Note: the PDK is modified. The flow below ran on IHP SG13G2 with a modified .lib file, in which the cells' delays, pin capacitances and power were randomly rescaled. The results are therefore not those of the original IHP SG13G2. The other PDK files (.lef, .gds, wire RC) are unchanged.

<file path="config.mk">
export PLATFORM = ihp-sg13g2
export DESIGN_NAME = usb_tx_encoder
export DESIGN_NICKNAME = d
export VERILOG_FILES = /design/src/rtl/usb_tx_encoder.sv
export SDC_FILE = /design/constraint.sdc
export NUM_CORES = 1
export LEC_CHECK = 0
export ABC_AREA = 1
export BUFFER_PORTS_ARGS = -buffer_cell sg13g2_buf_2
export CAP_MARGIN = 10
export CORE_MARGIN = 18
export CORE_UTILIZATION = 50
export CTS_CLUSTER_SIZE = 7
export DETAILED_ROUTE_END_ITERATION = 6
export LIB_FILES = /design/modified/sg13g2_stdcell_typ_1p20V_25C.lib
export PLACE_DENSITY = 0.75
export SYNTH_ARGS = -nofsm -noshare
export SYNTH_HDL_FRONTEND = slang
export SYNTH_SLANG_ARGS = --single-unit
</file>
<file path="constraint.sdc">
create_clock -name clk -period 1.3 [get_ports clk]
set_clock_uncertainty 0.1 [all_clocks]
set_input_delay 0.26 -clock clk [delete_from_list [all_inputs] [get_ports clk]]
set_output_delay 0.26 -clock clk [all_outputs]
set_load 0.01 [all_outputs]
</file>
<file path="src/rtl/usb_tx_encoder.sv">
// USB full-speed transmit encoder: SYNC, LSB-first serialisation, bit stuffing,
// NRZI line coding and EOP, fed through a one-byte valid/ready holding register.
`timescale 1ns/1ps
module usb_tx_encoder #(
  parameter int unsigned CLKS_PER_BIT = 8
) (
  input  logic       clk,
  input  logic       n_rst,
  input  logic [7:0] tx_data,
  input  logic       tx_valid,
  input  logic       tx_last,
  output logic       tx_ready,
  output logic       tx_busy,
  output logic       tx_underrun,
  output logic       d_plus,
  output logic       d_minus
);

  localparam int unsigned TW = (CLKS_PER_BIT > 1) ? $clog2(CLKS_PER_BIT) : 1;

  typedef enum logic [2:0] {
    S_IDLE, S_SYNC, S_DATA, S_STUFF, S_EOP_SE0, S_EOP_J
  } state_t;

  state_t          state_q;
  logic [TW-1:0]   timer_q;
  logic [2:0]      bitcnt_q;
  logic [2:0]      ones_q;
  logic [7:0]      shift_q;
  logic            cur_last_q;
  logic [7:0]      hold_data_q;
  logic            hold_last_q;
  logic            full_q;
  logic            ready_q;
  logic            busy_q;
  logic            underrun_q;
  logic            dp_q;
  logic            dm_q;

  logic            wrap;
  logic            byte_end;
  logic [2:0]      nxt_idx;
  logic            advance;
  logic            load;
  logic            accept;
  logic            full_d;
  logic            emit_bit;
  logic [2:0]      ones_inc;

  always_comb begin
    wrap     = (timer_q == TW'(CLKS_PER_BIT - 1));
    byte_end = (bitcnt_q == 3'd7);
    nxt_idx  = bitcnt_q + 3'd1;
    advance  = wrap && ((state_q == S_DATA && ones_q != 3'd6) || state_q == S_STUFF);
    load     = (state_q == S_IDLE && full_q) || (advance && byte_end && full_q);
    accept   = tx_valid && ready_q;
    full_d   = accept || (full_q && !load);
    emit_bit = byte_end ? hold_data_q[0] : shift_q[nxt_idx];
    ones_inc = (ones_q == 3'd6) ? 3'd6 : ones_q + 3'd1;
  end

  always_ff @(posedge clk or negedge n_rst) begin
    if (!n_rst) begin
      state_q     <= S_IDLE;
      timer_q     <= '0;
      bitcnt_q    <= '0;
      ones_q      <= '0;
      shift_q     <= '0;
      cur_last_q  <= 1'b0;
      hold_data_q <= '0;
      hold_last_q <= 1'b0;
      full_q      <= 1'b0;
      ready_q     <= 1'b1;
      busy_q      <= 1'b0;
      underrun_q  <= 1'b0;
      dp_q        <= 1'b1;
      dm_q        <= 1'b0;
    end else begin
      underrun_q <= 1'b0;
      full_q     <= full_d;
      ready_q    <= !full_d;
      if (accept) begin
        hold_data_q <= tx_data;
        hold_last_q <= tx_last;
      end
      if (state_q != S_IDLE) timer_q <= wrap ? '0 : timer_q + 1'b1;

      case (state_q)
        S_IDLE: begin
          if (full_q) begin
            state_q    <= S_SYNC;
            busy_q     <= 1'b1;
            shift_q    <= hold_data_q;
            cur_last_q <= hold_last_q;
            bitcnt_q   <= '0;
            ones_q     <= '0;
            timer_q    <= '0;
            dp_q       <= dm_q;
            dm_q       <= dp_q;
          end
        end
        S_SYNC: begin
          if (wrap) begin
            if (!byte_end) begin
              bitcnt_q <= nxt_idx;
              if (bitcnt_q != 3'd6) begin
                dp_q <= dm_q;
                dm_q <= dp_q;
              end
            end else begin
              // The trailing SYNC 1 is already counted, so a leading data 1 makes two.
              state_q  <= S_DATA;
              bitcnt_q <= '0;
              if (shift_q[0]) begin
                ones_q <= 3'd2;
              end else begin
                ones_q <= '0;
                dp_q   <= dm_q;
                dm_q   <= dp_q;
              end
            end
          end
        end
        S_DATA, S_STUFF: begin
          if (wrap) begin
            if (state_q == S_DATA && ones_q == 3'd6) begin
              state_q <= S_STUFF;
              ones_q  <= '0;
              dp_q    <= dm_q;
              dm_q    <= dp_q;
            end else if (!byte_end || full_q) begin
              state_q <= S_DATA;
              if (byte_end) begin
                shift_q    <= hold_data_q;
                cur_last_q <= hold_last_q;
                bitcnt_q   <= '0;
              end else begin
                bitcnt_q <= nxt_idx;
              end
              if (emit_bit) begin
                ones_q <= ones_inc;
              end else begin
                ones_q <= '0;
                dp_q   <= dm_q;
                dm_q   <= dp_q;
              end
            end else begin
              state_q    <= S_EOP_SE0;
              bitcnt_q   <= '0;
              dp_q       <= 1'b0;
              dm_q       <= 1'b0;
              underrun_q <= !cur_last_q;
            end
          end
        end
        S_EOP_SE0: begin
          if (wrap) begin
            if (bitcnt_q == 3'd0) begin
              bitcnt_q <= 3'd1;
            end else begin
              state_q <= S_EOP_J;
              dp_q    <= 1'b1;
              dm_q    <= 1'b0;
            end
          end
        end
        S_EOP_J: begin
          if (wrap) begin
            state_q  <= S_IDLE;
            busy_q   <= 1'b0;
            bitcnt_q <= '0;
          end
        end
        default: state_q <= S_IDLE;
      endcase
    end
  end

  assign tx_ready    = ready_q;
  assign tx_busy     = busy_q;
  assign tx_underrun = underrun_q;
  assign d_plus      = dp_q;
  assign d_minus     = dm_q;

endmodule
</file>
<file path="ihp-sg13g2_excerpts/config.mk">
# Some lines of ihp-sg13g2/config.mk
# The design's config.mk overrides what is set with ?=.
export DONT_USE_CELLS += \
sg13g2_lgcp_1 \
sg13g2_sighold \
sg13g2_slgcp_1 \
sg13g2_dfrbp_2
export IO_PLACER_V ?= Metal2
export IO_PLACER_H ?= Metal3
export MIN_ROUTING_LAYER    ?= Metal2
export MAX_ROUTING_LAYER    ?= Metal5
</file>
<file path="ihp-sg13g2_excerpts/tech.lef">
# Some lines of ihp-sg13g2/lef/sg13g2_tech.lef
LAYER Metal1
  TYPE ROUTING ;
  DIRECTION HORIZONTAL ;
  PITCH 0.42 ;
  WIDTH 0.16 ;
END Metal1
LAYER Metal2
  TYPE ROUTING ;
  DIRECTION VERTICAL ;
  PITCH 0.48 ;
  WIDTH 0.20 ;
END Metal2
LAYER Metal3
  TYPE ROUTING ;
  DIRECTION HORIZONTAL ;
  PITCH 0.42 ;
  WIDTH 0.20 ;
END Metal3
LAYER Metal4
  TYPE ROUTING ;
  DIRECTION VERTICAL ;
  PITCH 0.48 ;
  WIDTH 0.20 ;
END Metal4
LAYER Metal5
  TYPE ROUTING ;
  DIRECTION HORIZONTAL ;
  PITCH 0.42 ;
  WIDTH 0.20 ;
END Metal5
# Some lines of ihp-sg13g2/lef/sg13g2_stdcell.lef
SITE CoreSite
  CLASS CORE ;
  SIZE 0.48 BY 3.78 ;
END CoreSite
</file>
<file path="ihp-sg13g2_excerpts/setRC.tcl">
# Some lines of ihp-sg13g2/setRC.tcl
# Resistance in kohm and capacitance in pF, per um of wire. Final timing uses extracted values instead.
set_layer_rc -layer Metal2 -resistance 2.53519E-03 -capacitance 1.69121E-04
set_layer_rc -layer Metal3 -resistance 1.54329E-03 -capacitance 1.82832E-04
set_layer_rc -layer Metal4 -resistance 6.31424E-04 -capacitance 1.66454E-04
set_layer_rc -layer Metal5 -resistance 6.84051E-04 -capacitance 8.57431E-05
set_wire_rc -signal -resistance 2.07259E-03 -capacitance 1.73072E-04
set_wire_rc -clock -resistance 2.48603E-03 -capacitance 1.44812E-04
</file>
<file path="ihp-sg13g2_excerpts/modified/cells.lib">
/* modified .lib (not the original values) */
/* An excerpt, not the whole library; the values are the modified ones that the flow read. It holds,
   for a selection of cell families, the type with the most instances after synthesis (run 1). It
   also covers part of the worst setup path after synthesis (run 1). Delay tables are given for some
   arcs of that path, cut to the rows and columns near its slews and loads. Of an arc's conditions,
   only those that set its delay on the path are kept. Further tables are examples, with their first
   few index points only. Everything else is left out. */
/* /design/modified/sg13g2_stdcell_typ_1p20V_25C.lib (modified) */
library (sg13g2_stdcell_typ_1p20V_25C) {
  delay_model : table_lookup;
  capacitive_load_unit (1,pf);
  leakage_power_unit : "1pW";
  time_unit : "1ns";
  voltage_unit : "1V";
  nom_voltage : 1.2;
  power_lut_template (POWER_7x7ds1) {
    variable_1 : input_transition_time;
    variable_2 : total_output_net_capacitance;
  }
  lu_table_template (TIMING_DELAY_7x7ds1) {
    variable_1 : input_net_transition;
    variable_2 : total_output_net_capacitance;
  }
  power_lut_template (passive_POWER_7x1ds1) {
    variable_1 : input_transition_time;
  }
  cell (sg13g2_a21oi_1) {
    area : 9.072;
    cell_leakage_power : 115.622;
    pin (Y) {
      direction : "output";
      function : "!((A1*A2)+B1)";
    }
    pin (A1) {
      direction : "input";
      capacitance : 0.0030742;
      rise_capacitance : 0.00304564;
      fall_capacitance : 0.00310276;
    }
    pin (A2) {
      direction : "input";
      capacitance : 0.00311048;
      rise_capacitance : 0.00315774;
      fall_capacitance : 0.00306322;
    }
    pin (B1) {
      direction : "input";
      capacitance : 0.00293586;
      rise_capacitance : 0.00300778;
      fall_capacitance : 0.00286395;
    }
  }
  cell (sg13g2_a21oi_2) {
    area : 14.5152;
    pin (Y) {
      direction : "output";
      function : "!((A1*A2)+B1)";
      timing () {
        related_pin : "B1";
        timing_sense : negative_unate;
        timing_type : combinational;
        when : "(A1 * !A2)";
        cell_rise (TIMING_DELAY_7x7ds1) {
          index_1 ("0.0186, 0.0966, 0.174");
          index_2 ("0.001, 0.0468");
          values ( \
            "0.0462291, 0.203778", \
            "0.0759624, 0.244299", \
            "0.0933442, 0.283285" \
          );
        }
      }
    }
    pin (A1) {
      direction : "input";
      capacitance : 0.0059293;
      rise_capacitance : 0.00587327;
      fall_capacitance : 0.00598532;
    }
    pin (A2) {
      direction : "input";
      capacitance : 0.00620189;
      rise_capacitance : 0.00629479;
      fall_capacitance : 0.00610898;
    }
    pin (B1) {
      direction : "input";
      capacitance : 0.00575291;
      rise_capacitance : 0.00589728;
      fall_capacitance : 0.00560853;
    }
  }
  cell (sg13g2_buf_4) {
    area : 14.5152;
    cell_leakage_power : 330.607;
    pin (X) {
      direction : "output";
      function : "A";
      timing () {
        related_pin : "A";
        timing_sense : positive_unate;
        timing_type : combinational;
        cell_rise (TIMING_DELAY_7x7ds1) {
          index_1 ("0.0186, 0.0966, 0.174");
          index_2 ("0.001, 0.0936, 0.156");
          values ( \
            "0.053147, 0.109854, 0.142871", \
            "0.0844215, 0.142015, 0.17486", \
            "0.106552, 0.166, 0.198719" \
          );
        }
      }
    }
    pin (A) {
      direction : "input";
      capacitance : 0.00314683;
      rise_capacitance : 0.00328032;
      fall_capacitance : 0.00301334;
    }
  }
  cell (sg13g2_dfrbpq_1) {
    area : 48.9888;
    cell_leakage_power : 765.774;
    pin (Q) {
      direction : "output";
      function : "IQ";
      timing () {
        related_pin : "CLK";
        timing_sense : non_unate;
        timing_type : rising_edge;
        cell_rise (TIMING_DELAY_7x7ds1) {
          index_1 ("0.0186, 0.0966");
          index_2 ("0.001, 0.0234");
          values ( \
            "0.112545, 0.15952", \
            "0.139596, 0.186985" \
          );
        }
      }
    }
    pin (CLK) {
      direction : "input";
      capacitance : 0.00221574;
      rise_capacitance : 0.00237548;
      fall_capacitance : 0.00202938;
      internal_power () {
        rise_power (passive_POWER_7x1ds1) {
          index_1 ("0.0186, 0.0966, 0.174");
          values ( \
            "0.00563387, 0.00543685, 0.00545032" \
          );
        }
      }
    }
    pin (D) {
      direction : "input";
      capacitance : 0.0011357;
      rise_capacitance : 0.00112762;
      fall_capacitance : 0.00114378;
    }
    pin (RESET_B) {
      direction : "input";
      capacitance : 0.00406933;
      rise_capacitance : 0.00407727;
      fall_capacitance : 0.0040627;
    }
    ff (IQ,IQN) {
      clear : "RESET_B'";
      clocked_on : "CLK";
      next_state : "D";
    }
  }
  cell (sg13g2_inv_1) {
    area : 5.4432;
    cell_leakage_power : 49.1425;
    pin (Y) {
      direction : "output";
      function : "!(A)";
    }
    pin (A) {
      direction : "input";
      capacitance : 0.00243733;
      rise_capacitance : 0.00248132;
      fall_capacitance : 0.00239335;
    }
  }
  cell (sg13g2_inv_4) {
    area : 10.8864;
    pin (Y) {
      direction : "output";
      function : "!(A)";
      timing () {
        related_pin : "A";
        timing_sense : negative_unate;
        timing_type : combinational;
        cell_fall (TIMING_DELAY_7x7ds1) {
          index_1 ("0.0186, 0.0966, 0.174");
          index_2 ("0.001, 0.0936, 0.156");
          values ( \
            "0.0104093, 0.0461532, 0.0684435", \
            "0.0204674, 0.0753133, 0.0995622", \
            "0.0255577, 0.0970413, 0.125675" \
          );
        }
      }
    }
    pin (A) {
      direction : "input";
      capacitance : 0.00953793;
      rise_capacitance : 0.00970896;
      fall_capacitance : 0.00936683;
    }
  }
  cell (sg13g2_mux2_1) {
    area : 18.144;
    cell_leakage_power : 246.339;
    pin (X) {
      direction : "output";
      function : "(!S*A0)+(S*A1)";
      timing () {
        related_pin : "A0";
        timing_sense : positive_unate;
        timing_type : combinational;
        cell_rise (TIMING_DELAY_7x7ds1) {
          index_1 ("0.0186, 0.0966, 0.174");
          index_2 ("0.001, 0.0234, 0.039");
          values ( \
            "0.0521009, 0.0986729, 0.127947", \
            "0.0755211, 0.122313, 0.15165", \
            "0.0914583, 0.138839, 0.16827" \
          );
        }
      }
    }
    pin (A0) {
      direction : "input";
      capacitance : 0.00211322;
      rise_capacitance : 0.00214549;
      fall_capacitance : 0.00208094;
    }
    pin (A1) {
      direction : "input";
      capacitance : 0.0021923;
      rise_capacitance : 0.00222444;
      fall_capacitance : 0.00216016;
    }
    pin (S) {
      direction : "input";
      capacitance : 0.00383824;
      rise_capacitance : 0.00387341;
      fall_capacitance : 0.00380306;
    }
  }
  cell (sg13g2_nand2_1) {
    area : 7.2576;
    cell_leakage_power : 99.1196;
    pin (Y) {
      direction : "output";
      function : "!(A*B)";
      internal_power () {
        related_pin : "B";
        rise_power (POWER_7x7ds1) {
          index_1 ("0.0186, 0.0966");
          index_2 ("0.001, 0.0234, 0.039");
          values ( \
            "0.00159206, 0.00171248, 0.00169234", \
            "0.00146756, 0.00160138, 0.00160562" \
          );
        }
      }
    }
    pin (A) {
      direction : "input";
      capacitance : 0.00277049;
      rise_capacitance : 0.00281053;
      fall_capacitance : 0.00273045;
    }
    pin (B) {
      direction : "input";
      capacitance : 0.002859;
      rise_capacitance : 0.00297219;
      fall_capacitance : 0.00274579;
    }
  }
  cell (sg13g2_nand2_2) {
    area : 10.8864;
    pin (Y) {
      direction : "output";
      function : "!(A*B)";
      timing () {
        related_pin : "A";
        timing_sense : negative_unate;
        timing_type : combinational;
        cell_rise (TIMING_DELAY_7x7ds1) {
          index_1 ("0.0186, 0.0966");
          index_2 ("0.001, 0.0468");
          values ( \
            "0.0167647, 0.0710883", \
            "0.031957, 0.106069" \
          );
        }
      }
    }
    pin (A) {
      direction : "input";
      capacitance : 0.00536796;
      rise_capacitance : 0.00545685;
      fall_capacitance : 0.00527907;
    }
    pin (B) {
      direction : "input";
      capacitance : 0.0054846;
      rise_capacitance : 0.00571422;
      fall_capacitance : 0.00525499;
    }
  }
  cell (sg13g2_nand3_1) {
    area : 9.072;
    pin (Y) {
      direction : "output";
      function : "!(A*B*C)";
      timing () {
        related_pin : "C";
        timing_sense : negative_unate;
        timing_type : combinational;
        cell_fall (TIMING_DELAY_7x7ds1) {
          index_1 ("0.0186, 0.0966, 0.174");
          index_2 ("0.001, 0.0234");
          values ( \
            "0.0468639, 0.157861", \
            "0.0679722, 0.183486", \
            "0.081909, 0.20515" \
          );
        }
      }
    }
    pin (A) {
      direction : "input";
      capacitance : 0.00276458;
      rise_capacitance : 0.00279911;
      fall_capacitance : 0.00273005;
    }
    pin (B) {
      direction : "input";
      capacitance : 0.00288911;
      rise_capacitance : 0.00299031;
      fall_capacitance : 0.00278791;
    }
    pin (C) {
      direction : "input";
      capacitance : 0.00286;
      rise_capacitance : 0.00297624;
      fall_capacitance : 0.00274377;
    }
  }
  cell (sg13g2_nor2_1) {
    area : 7.2576;
    cell_leakage_power : 92.8743;
    pin (Y) {
      direction : "output";
      function : "!(A+B)";
      internal_power () {
        related_pin : "B";
        rise_power (POWER_7x7ds1) {
          index_1 ("0.0186, 0.0966, 0.174");
          index_2 ("0.001, 0.0234");
          values ( \
            "0.00124528, 0.00147819", \
            "0.00119877, 0.00133699", \
            "0.00128468, 0.00132466" \
          );
        }
      }
    }
    pin (A) {
      direction : "input";
      capacitance : 0.00291905;
      rise_capacitance : 0.00289169;
      fall_capacitance : 0.00294641;
    }
    pin (B) {
      direction : "input";
      capacitance : 0.0028023;
      rise_capacitance : 0.00287306;
      fall_capacitance : 0.00273153;
    }
  }
  cell (sg13g2_nor2_2) {
    area : 10.8864;
    pin (Y) {
      direction : "output";
      function : "!(A+B)";
      timing () {
        related_pin : "B";
        timing_sense : negative_unate;
        timing_type : combinational;
        cell_rise (TIMING_DELAY_7x7ds1) {
          index_1 ("0.0186, 0.0966");
          index_2 ("0.001, 0.0234");
          values ( \
            "0.0242275, 0.0774674", \
            "0.0402362, 0.103929" \
          );
        }
      }
    }
    pin (A) {
      direction : "input";
      capacitance : 0.00557119;
      rise_capacitance : 0.0055273;
      fall_capacitance : 0.00561508;
    }
    pin (B) {
      direction : "input";
      capacitance : 0.00538015;
      rise_capacitance : 0.00552108;
      fall_capacitance : 0.00523921;
    }
  }
  cell (sg13g2_o21ai_1) {
    area : 9.072;
    cell_leakage_power : 117.775;
    pin (Y) {
      direction : "output";
      function : "!((A1+A2)*B1)";
      timing () {
        related_pin : "A1";
        timing_sense : negative_unate;
        timing_type : combinational;
        cell_rise (TIMING_DELAY_7x7ds1) {
          index_1 ("0.0186, 0.0966, 0.174");
          index_2 ("0.001, 0.0234, 0.039");
          values ( \
            "0.0768677, 0.257171, 0.380632", \
            "0.109651, 0.294437, 0.418223", \
            "0.130967, 0.32633, 0.450569" \
          );
        }
      }
    }
    pin (A1) {
      direction : "input";
      capacitance : 0.00249495;
      rise_capacitance : 0.00256349;
      fall_capacitance : 0.0024264;
    }
    pin (A2) {
      direction : "input";
      capacitance : 0.00247204;
      rise_capacitance : 0.00261038;
      fall_capacitance : 0.00233371;
    }
    pin (B1) {
      direction : "input";
      capacitance : 0.00237513;
      rise_capacitance : 0.00244172;
      fall_capacitance : 0.00230853;
    }
  }
}
</file>
Results with the modified .lib:
Cells and area after synthesis (run 1), for the excerpt's cell types
Instances and area
  nand2_1: number 56, total area 406.4 µm²
  dfrbpq_1: number 36, total area 1763.6 µm²
  nor2_1: number 29, total area 210.5 µm²
  inv_1: number 29, total area 157.9 µm²
  nand3_1: number 22, total area 199.6 µm²
  o21ai_1: number 10, total area 90.7 µm²
  nand2_2: number 8, total area 87.1 µm²
  a21oi_1: number 8, total area 72.6 µm²
  mux2_1: number 7, total area 127.0 µm²
  nor2_2: number 5, total area 54.4 µm²
  buf_4: number 2, total area 29.0 µm²
  a21oi_2: number 1, total area 14.5 µm²
  inv_4: number 1, total area 10.9 µm²
  types not in the excerpt (7): number 32, total area 310.3 µm²
  total: number 246, total area 3534.5 µm²

Slew, load and delay along the worst setup path after synthesis (run 1)
Ideal clock, no wire load.
Start of the path
  path type: flip-flop to flip-flop
  clock arrival at the launching flip-flop: 0.0000 ns
Arc by arc
  dfrbpq_1: arc CLK->Q, transitions rise->rise, input slew 0.0000 ns, fanout 4, output load 0.0139 pF, arc delay 0.1332 ns, arrival at the output 0.1332 ns
  nand2_2: arc B->Y, transitions rise->fall, input slew 0.0481 ns, fanout 3, output load 0.0108 pF, arc delay 0.0532 ns, arrival at the output 0.1864 ns
  nor2_2: arc B->Y, transitions fall->rise, input slew 0.0380 ns, fanout 3, output load 0.0156 pF, arc delay 0.0647 ns, arrival at the output 0.2511 ns
  inv_4: arc A->Y, transitions rise->fall, input slew 0.0656 ns, fanout 7, output load 0.0248 pF, arc delay 0.0286 ns, arrival at the output 0.2797 ns
  nand2_2: arc A->Y, transitions fall->rise, input slew 0.0209 ns, fanout 4, output load 0.0119 pF, arc delay 0.0303 ns, arrival at the output 0.3100 ns
  nand3_1: arc C->Y, transitions rise->fall, input slew 0.0334 ns, fanout 2, output load 0.0083 pF, arc delay 0.0874 ns, arrival at the output 0.3974 ns
  a21oi_2: arc B1->Y, transitions fall->rise, input slew 0.0767 ns, fanout 8, output load 0.0277 pF, arc delay 0.1649 ns, arrival at the output 0.5623 ns
  nand2_2: arc A->Y, transitions rise->fall, input slew 0.1656 ns, fanout 3, output load 0.0082 pF, arc delay 0.0669 ns, arrival at the output 0.6292 ns
  nand2_1: arc A->Y, transitions fall->rise, input slew 0.0499 ns, fanout 1, output load 0.0028 pF, arc delay 0.0304 ns, arrival at the output 0.6596 ns
  nand2_1: arc A->Y, transitions rise->fall, input slew 0.0231 ns, fanout 1, output load 0.0011 pF, arc delay 0.0263 ns, arrival at the output 0.6859 ns
At the end point
  arrival time: 0.6859 ns
  data required time: 1.1159 ns
  setup slack: 0.4300 ns

Results with the modified .lib:
==> results.cfg, run 1 <==
[outcome]
status = finished clean

[detailed_routing]
postRouteAntennaNets = 0
drt-total-wl_um = 5200
routed_via_density = 5.57
num_vias = 1559
drt_iter0_drc = 55
drc = 0
route.metal4.wl_um = 188
drt-metal2-wl_um = 2610
wl_metal3_um = 2400
wl_per_cell_um = 18.6
first_pass_iters = 4

[clocking]
htree_levels = 3
cts.clk_slew.worst_paths_ns = 0.03
post-cts-setup-buffers = 0
clockBufferDepth = 2
cts_resized = 0
cts_tree = built
insertion_delay_ns = 0.15
cts-buffers-inserted = 9
cts.sinks = 36
root_buffer = buf_4
holdBufCountCts = 0

[layout]
area_growth_pct = 8.62
insertedDiodeCount = 0
seq_area_mm2 = 0.00176
drive_gt1_frac = 0.154
multi_input_area_mm2 = 0.00153
final_area_mm2 = 0.00384
nets = 290
fill_cells = 385

[sta]
worstMarginPinSlew_ns = 0.254
slew_headroom = 0.899
hold_violations = 0
rsz0062_at_grt = false
fmax_mhz = 973
drv_fanout = 0
min_period_over_period = 0.791
setup_viol = 0
finalSetupTns_ns = 0
min_period_ns = 1.03
drv_slew = 0

[pwr]
power_leakage_uw = 0.299
p_int_uw = 984
pwr-share-comb = 0.060
irDropWorstVdd_mv = 2.39
p_seq_frac = 0.645
p_per_area_mw_per_mm2 = 331
power_frac_clock = 0.295
p_switching_uw = 284
switching_share = 0.224

[worst_setup_path]
startpoint_type = flip-flop
end_kind = flip-flop
ff2ff_setup_slack_ns = 0.27
worst-path-stages = 9
cp_common_cell = nand2_2
required_ns = 1.26
crit_arrival_ns = 0.99
r2r-start = timer_q[0]
worstPathMaxFanout = 8
slowest_delay_ns = 0.19
cp_cell_sequence = nand2_2, nor2_2, inv_4, nand2_2, nand2_1, nor2_1, nand3_1, buf_1, a21oi_1
critical_path.top_delay_family = simple AND/OR/NAND/NOR gates
critPathKind = flip-flop to flip-flop
worstReg2RegEnd = shift_q[5]
crit_path_top_delay_cell = nand3_1
cp-endpoint = shift_q[5]
critPathLaunch = timer_q[0]
reg2reg_depth = 9
cp_num_buf_inv = 2

[synthesis]
syn_nets = 258
syn_avg_cell_area_um2 = 14.4
syn_area_mm2 = 0.00353
yosysSeqAreaShare = 0.499
synth.top_cell.area_share = 0.499
synth_cell_types = 20
synth_cells = 246
synthTopCellsByArea = dfrbpq_1, nand2_1, nor2_1
yosysTopAreaCell = dfrbpq_1
synth.most_common_cell = nand2_1
yosys-top-cells-count = nand2_1, dfrbpq_1, inv_1, nor2_1, nand3_1
synth-seq-cells = 36
synth_flop_cell = dfrbpq_1
yosysWarnings = 1

[worst_hold_path]
hp-class = flip-flop to flip-flop
hold_path.startpoint = cur_last_q

[floorplanning]
fp.dieW_um = 120
tap_cells = 0
io_pins = 17
die_h_um = 120
rows = 22
die_area_mm2 = 0.0144
start_util = 0.509
core_area_mm2 = 0.00695

[grt]
grt_pass1_vias = 1617
grt_use_total = 0.0540
antenna_found_initial = 0
grt_max_degree = 9
grt_pass1_wl_um = 8640
grt_overflow = 0

[placement]
place_hpwl_um = 4070
portBuffers = 16
postPlaceCellArea_mm2 = 0.00369
place_congestion = 0.472

[flow_run]
cap_viol_max_count = 0
## per-layer routing
metal   track usage  vias to the layer above  share of wire
Metal2        0.125                      650           0.50
Metal3       0.0941                       36           0.46
Metal1            -                      871              -
Metal5            0                        -        0.00077
Metal4     0.000668                        2          0.036
## power by group through the flow
| stage | sequential, uW | combinational [uW] | clock, uW |
|---|---|---|---|
| 3_5_place_dp | 825 | 77.5 | 0 |
| 5_1_grt | 826 | 90.6 | 435 |
| 6_report | 818 | 76.2 | 374 |
| 3_3_place_gp | 827 | 74.3 | 0 |
| 4_1_cts | 820 | 79.0 | 392 |
| 2_1_floorplan | 820 | 42.6 | 0 |
## registers in the layout, summed over array words and instances (netlist names)
signal	cells
bitcnt_q	3
cur_last_q	1
d_minus	1
d_plus	1
full_q	1
hold_data_q	8
hold_last_q	1
ones_q	3
shift_q	8
state_q	3
timer_q	3
tx_busy	1
tx_ready	1
tx_underrun	1
## worst min-delay path by stage
| stage | end | slack (ns) | cells after the start |
|---|---|---|---|
| 2_1_floorplan | tx_underrun | 0.06 | 1 |
| 3_3_place_gp | tx_underrun | 0.08 | 1 |
| 3_5_place_dp | tx_underrun | 0.08 | 1 |
| 4_1_cts | tx_underrun | 0.09 | 1 |
| 5_1_grt | tx_underrun | 0.1 | 1 |
| 6_report | tx_underrun | 0.08 | 1 |
## logic make-up after synthesis
kind of cell	synth area share
and+or+nand+nor	0.348
AOI/OAI and AO/OA	0.0503
muxes	0.0359
buffers and inverters	0.0672
DFF	0.499
## cells in the final DEF (no fill, tap or decap), drive strengths merged
master and count:
nand2 64, dfrbpq 36, buf 35, inv 34
nor2 34, nand3 22, nor3 13, o21ai 10
a21oi 9, nand2b 8, nor2b 8, mux2 7
## cell type report
class	instances	share of cell area
flip-flops and latches	36	0.459
multi-input cells	175	0.399
repair buffers	26	0.0577
inverters	30	0.0440
clock buffers	9	0.0340
clock inverters	4	0.00567
## metrics by stage
| stage | power [uW] | hold slack, ns | cells | worst slack (ns) | util |
|---|---|---|---|---|---|
| 2_1_floorplan | 862 | 0.0644 | 246 | 0.430 | - |
| 3_3_place_gp | 901 | 0.0846 | 267 | 0.307 | 0.531 |
| 3_5_place_dp | 903 | 0.0838 | 267 | 0.258 | 0.531 |
| 4_1_cts | 1290 | 0.0893 | 280 | 0.258 | 0.553 |
| 5_1_grt | 1350 | 0.0982 | 280 | 0.134 | 0.553 |
| 6_report | 1270 | 0.0838 | 280 | 0.272 | 0.553 |
No activity file was read; power rests on OpenSTA's default activity.
==> inputs of run 2 (changes only) <==
PLACE_DENSITY = 0.78   (was 0.75)
clock period = 0.86 ns   (was 1.3 ns; I/O delays follow)
Results with the modified .lib:
==> run 2 against run 1 <==
- largest cell class unchanged
- fmax up 13%
- core utilization is 11 points higher
- first-iteration DRC count grew to 2.6 times the previous value
- cell count is 24% higher
- clock power grew 59%
- the run now ends with setup timing unresolved
==> results.cfg, run 2 (synthesis results as in run 1) <==
[detailed_routing]
routed_via_density = 5.47
drt-metal2-wl_um = 3580
route.metal4.wl_um = 334
wl_metal3_um = 2760
drt-total-wl_um = 6680
postRouteAntennaNets = 0
top_layer = Metal4
num_vias = 1894
drt_iter0_drc = 141
wl_per_cell_um = 19.3
drc = 0
first_pass_iters = 4

[grt]
grt_pass1_wl_um = 11300
grt_overflow = 0
grt_max_degree = 9
antenna_found_initial = 0
grt_pass1_vias = 1986
grt_use_total = 0.0705

[clocking]
root_buffer = buf_4
cts.sinks = 36
cts_tree = built
clockBufferDepth = 2
cts-buffers-inserted = 9
htree_levels = 3
cts.clk_slew.worst_paths_ns = 0.03
insertion_delay_ns = 0.16

[floorplanning]
die_h_um = 120
start_util = 0.509
rows = 22
tap_cells = 0
die_area_mm2 = 0.0144
io_pins = 17
core_area_mm2 = 0.00695
fp.dieW_um = 120

[worst_setup_path]
crit_arrival_ns = 0.88
worstPathMaxFanout = 4
startpoint_type = flip-flop
critPathKind = flip-flop to flip-flop
crit_path_top_delay_cell = dfrbpq_2
end_kind = flip-flop
required_ns = 0.83
cp_cell_sequence = nand2_2, nor2_2, inv_4, nand2_2, nand3_1, a21oi_2, buf_2, nand2_2, nand2_2, nand2_2
slowest_delay_ns = 0.13
cp_common_cell = nand2_2

[placement]
postPlaceCellArea_mm2 = 0.00410
portBuffers = 16
place_hpwl_um = 4800
place_congestion = 0.501

[layout]
final_common_cell = buf_1
insertedDiodeCount = 0
final_area_mm2 = 0.00457
fin_util = 0.658
area_growth_pct = 29.3
nets = 356
top_regs = hold_data_q x8, shift_q x8
final_cell_mix = buf_1, nand2_1, dfrbpq_1
drive_gt1_frac = 0.298

[sta]
holdWs_ns = 0.0484
drv_fanout = 0
finalSetupTns_ns = -0.389
setup_viol = 18
hold_violations = 0
slew_headroom = 0.947
setup_slack_ns = -0.0460
fmax_mhz = 1100
drv_slew = 0
rsz0062_at_grt = true
min_period_ns = 0.906
min_period_over_period = 1.05
worstMarginPinSlew_ns = 0.133

[pwr]
finalPower_uw = 1960
p_per_area_mw_per_mm2 = 430
power_leakage_uw = 0.241
irDropWorstVdd_mv = 8.01

[worst_hold_path]
hp-class = input port to flip-flop

[outcome]
status = finished, violations left
violations = setup timing

[flow_run]
cap_viol_max_count = 0
run 2: cell count changes in the layout (fill, tap and decap cells not counted), moves of 4 or more:
cell      before  now
buf_1          8   62
buf_2         18   26
dfrbpq_1      36   30
dfrbpq_2       0    6
inv_1         33   29
nand2_1       56   37
nand2_2        8   27
nor2_1        29   19
nor2_2         5   15
nor3_1        12    8
nor3_2         1    5
run 2: final timing paths:
path | startpoint | to | slack, ns | cells past startpoint
setup / recovery | timer_q[1] | bitcnt_q[2] | -0.05 | 10
hold / removal | tx_data[5] | hold_data_q[5] | 0.05 | 2
setup reg to reg | timer_q[1] | bitcnt_q[2] | -0.05 | 10
hold reg to reg | cur_last_q | tx_underrun | 0.11 | 1
max in group asynchronous | n_rst | bitcnt_q[0] | 0.36 | 3
min in group asynchronous | n_rst | hold_data_q[4] | 0.08 | 1
run 2: what timing repair did:
item	in CTS	in global routing
pin swaps	10	14
hold buffers	0	0
resized for setup	20	36
setup endpoints to repair	19	23
setup buffers	7	6
run 2: through the flow:
| stage | setup WS [ns] | instances |
|---|---|---|
| floorplan | 0.00489 | 246 |
| global placement | -0.0456 | 321 |
| detailed placement | -0.0631 | 321 |
| CTS | -0.0178 | 341 |
| global route | -0.112 | 346 |
| finish | -0.0460 | 346 |
run 2: final cells by class:
type,count,area (um^2)
clock buffer,10,140
clock inverter,3,16.3
fill,351,2380
inverter,30,174
multi-input combinational,175,1690
sequential,36,1770
timing repair buffer,92,777
run 2: where the power goes:
| group | internal [uW] | switching, uW | total (uW) |
|---|---|---|---|
| Clock | 245 | 350 | 595 |
| Combinational | 46.8 | 75.4 | 122 |
| Sequential | 1210 | 38.1 | 1250 |
run 2: worst max-delay path: cells and delay by family (launching register included):
kind | cells | cell delay [ns]
buffers and inverters | 2 | 0.12
AO/OA/AOI/OAI | 1 | 0.12
flip-flops | 1 | 0.13
AND/OR/NAND/NOR | 7 | 0.36
run 2: per-layer routing:
layer	vias up	GRT usage
Metal1	1009	-
Metal2	831	0.178
Metal3	54	0.112
Metal4	0	0
Metal5	-	0
==> inputs of run 3 (changes only) <==
SKIP_CTS_REPAIR_TIMING = 1   (was unset)
Results with the modified .lib:
==> run 3 against run 2 <==
- the flow still finishes with violations (setup timing)
- core utilization decreased by 0.47 points
- total power increased by 0.37%
- clock-buffer cell count unchanged
- critical endpoint unchanged
==> results.cfg, run 3 (synthesis results as in run 1) <==
[worst_setup_path]
critPathKind = flip-flop to flip-flop
crit_arrival_ns = 0.89
r2r-start = timer_q[0]
end_kind = flip-flop
cp_num_buf_inv = 2
ff2ff_setup_slack_ns = -0.06
crit_path_top_delay_cell = dfrbpq_2
cp-endpoint = bitcnt_q[2]
cp_common_cell = nand2_2
reg2reg_depth = 10
slowest_delay_ns = 0.13
worst-path-stages = 10
required_ns = 0.83
worstPathMaxFanout = 4
startpoint_type = flip-flop
critPathLaunch = timer_q[0]
worstReg2RegEnd = bitcnt_q[2]
cp_cell_sequence = nand2_2, nor2_2, inv_4, nand2_2, nand3_1, a21oi_2, buf_2, nand2_2, nand2_2, nand2_2
critical_path.top_delay_family = simple AND/OR/NAND/NOR gates

[grt]
grt_max_degree = 9
grt_overflow = 0
grt_pass1_vias = 1910
grt_pass1_wl_um = 10700
grt_use_total = 0.0669
antenna_found_initial = 0

[sta]
finalSetupTns_ns = -0.583
drv_fanout = 0
setup_viol = 20
hold_violations = 0
fmax_mhz = 1080
slew_headroom = 0.944
min_period_ns = 0.922
drv_slew = 0
min_period_over_period = 1.07
setup_slack_ns = -0.0625
rsz0062_at_grt = true
worstMarginPinSlew_ns = 0.141

[layout]
area_growth_pct = 28.4
fin_util = 0.653
insertedDiodeCount = 0
multi_input_area_mm2 = 0.00167
top_regs = hold_data_q x8, shift_q x8
final_cells = 344
fill_cells = 351
seq_area_mm2 = 0.00178
final_common_cell = buf_1
final_area_mm2 = 0.00454
nets = 354
drive_gt1_frac = 0.288
final_cell_mix = buf_1, nand2_1, inv_1

[outcome]
status = finished, violations left
violations = setup timing

[clocking]
cts.sinks = 36
cts-buffers-inserted = 9
root_buffer = buf_4
cts_tree = built
clockBufferDepth = 2
htree_levels = 3
cts.clk_slew.worst_paths_ns = 0.03
insertion_delay_ns = 0.16

[detailed_routing]
wl_per_cell_um = 19.9
drt-total-wl_um = 6860
postRouteAntennaNets = 0
num_vias = 1931
route.metal4.wl_um = 328
wl_metal3_um = 2780
first_pass_iters = 4
drt_iter0_drc = 107
routed_via_density = 5.61
drc = 0
drt-metal2-wl_um = 3730

[floorplanning]
io_pins = 17
core_area_mm2 = 0.00695
die_h_um = 120
start_util = 0.509
rows = 22
tap_cells = 0
fp.dieW_um = 120
die_area_mm2 = 0.0144

[placement]
dp.cells = 321
portBuffers = 16
postPlaceCellArea_mm2 = 0.00410
place_congestion = 0.501
place_hpwl_um = 4800

[flow_run]
cap_viol_max_count = 0

[pwr]
power_leakage_uw = 0.244
finalPower_uw = 1970
irDropWorstVdd_mv = 8.08
p_per_area_mw_per_mm2 = 435

[worst_hold_path]
hp-class = input port to flip-flop
## run 3: final cells by class
cell class	count	share of cell area
clock buffers	10	0.0308
clock inverters	3	0.00360
inverters	30	0.0380
multi-input cells	175	0.368
flip-flops and latches	36	0.391
repair buffers	90	0.168
## run 3: power by group
group	internal (uW)	total [uW]	switching, uW
Clock	245	599	354
Sequential	1210	1250	38.3
Combinational	47.1	125	77.7
## run 3: worst min-delay path by stage
stage,start,endpoint,slack [ns],depth (start not counted)
2_1_floorplan,cur_last_q,tx_underrun,0.06,1
3_3_place_gp,cur_last_q,tx_underrun,0.09,1
3_5_place_dp,cur_last_q,tx_underrun,0.1,1
4_1_cts,tx_data[5],hold_data_q[5],0.04,2
5_1_grt,tx_data[5],hold_data_q[5],0.03,2
6_report,tx_data[5],hold_data_q[5],0.05,2
## run 3: stage by stage
stage	setup slack (ns)	hold WS, ns
after floorplan	0.00489	0.0644
after global placement	-0.0456	0.0897
after detailed placement	-0.0631	0.0970
after CTS	-0.104	0.0383
after global routing	-0.123	0.0282
final	-0.0625	0.0485
## run 3: worst register-to-register path, delay by kind of cell (launching register included)
| family | cells | stage delay [ns] |
|---|---|---|
| compound gates | 1 | 0.12 |
| simple gates | 7 | 0.37 |
| flops | 1 | 0.13 |
| buf+inv | 2 | 0.12 |
## run 3: layer usage
layer | global-route usage | share of wire
Metal5 | 0 | 0.0023
Metal2 | 0.165 | 0.54
Metal4 | 0 | 0.048
Metal3 | 0.110 | 0.41
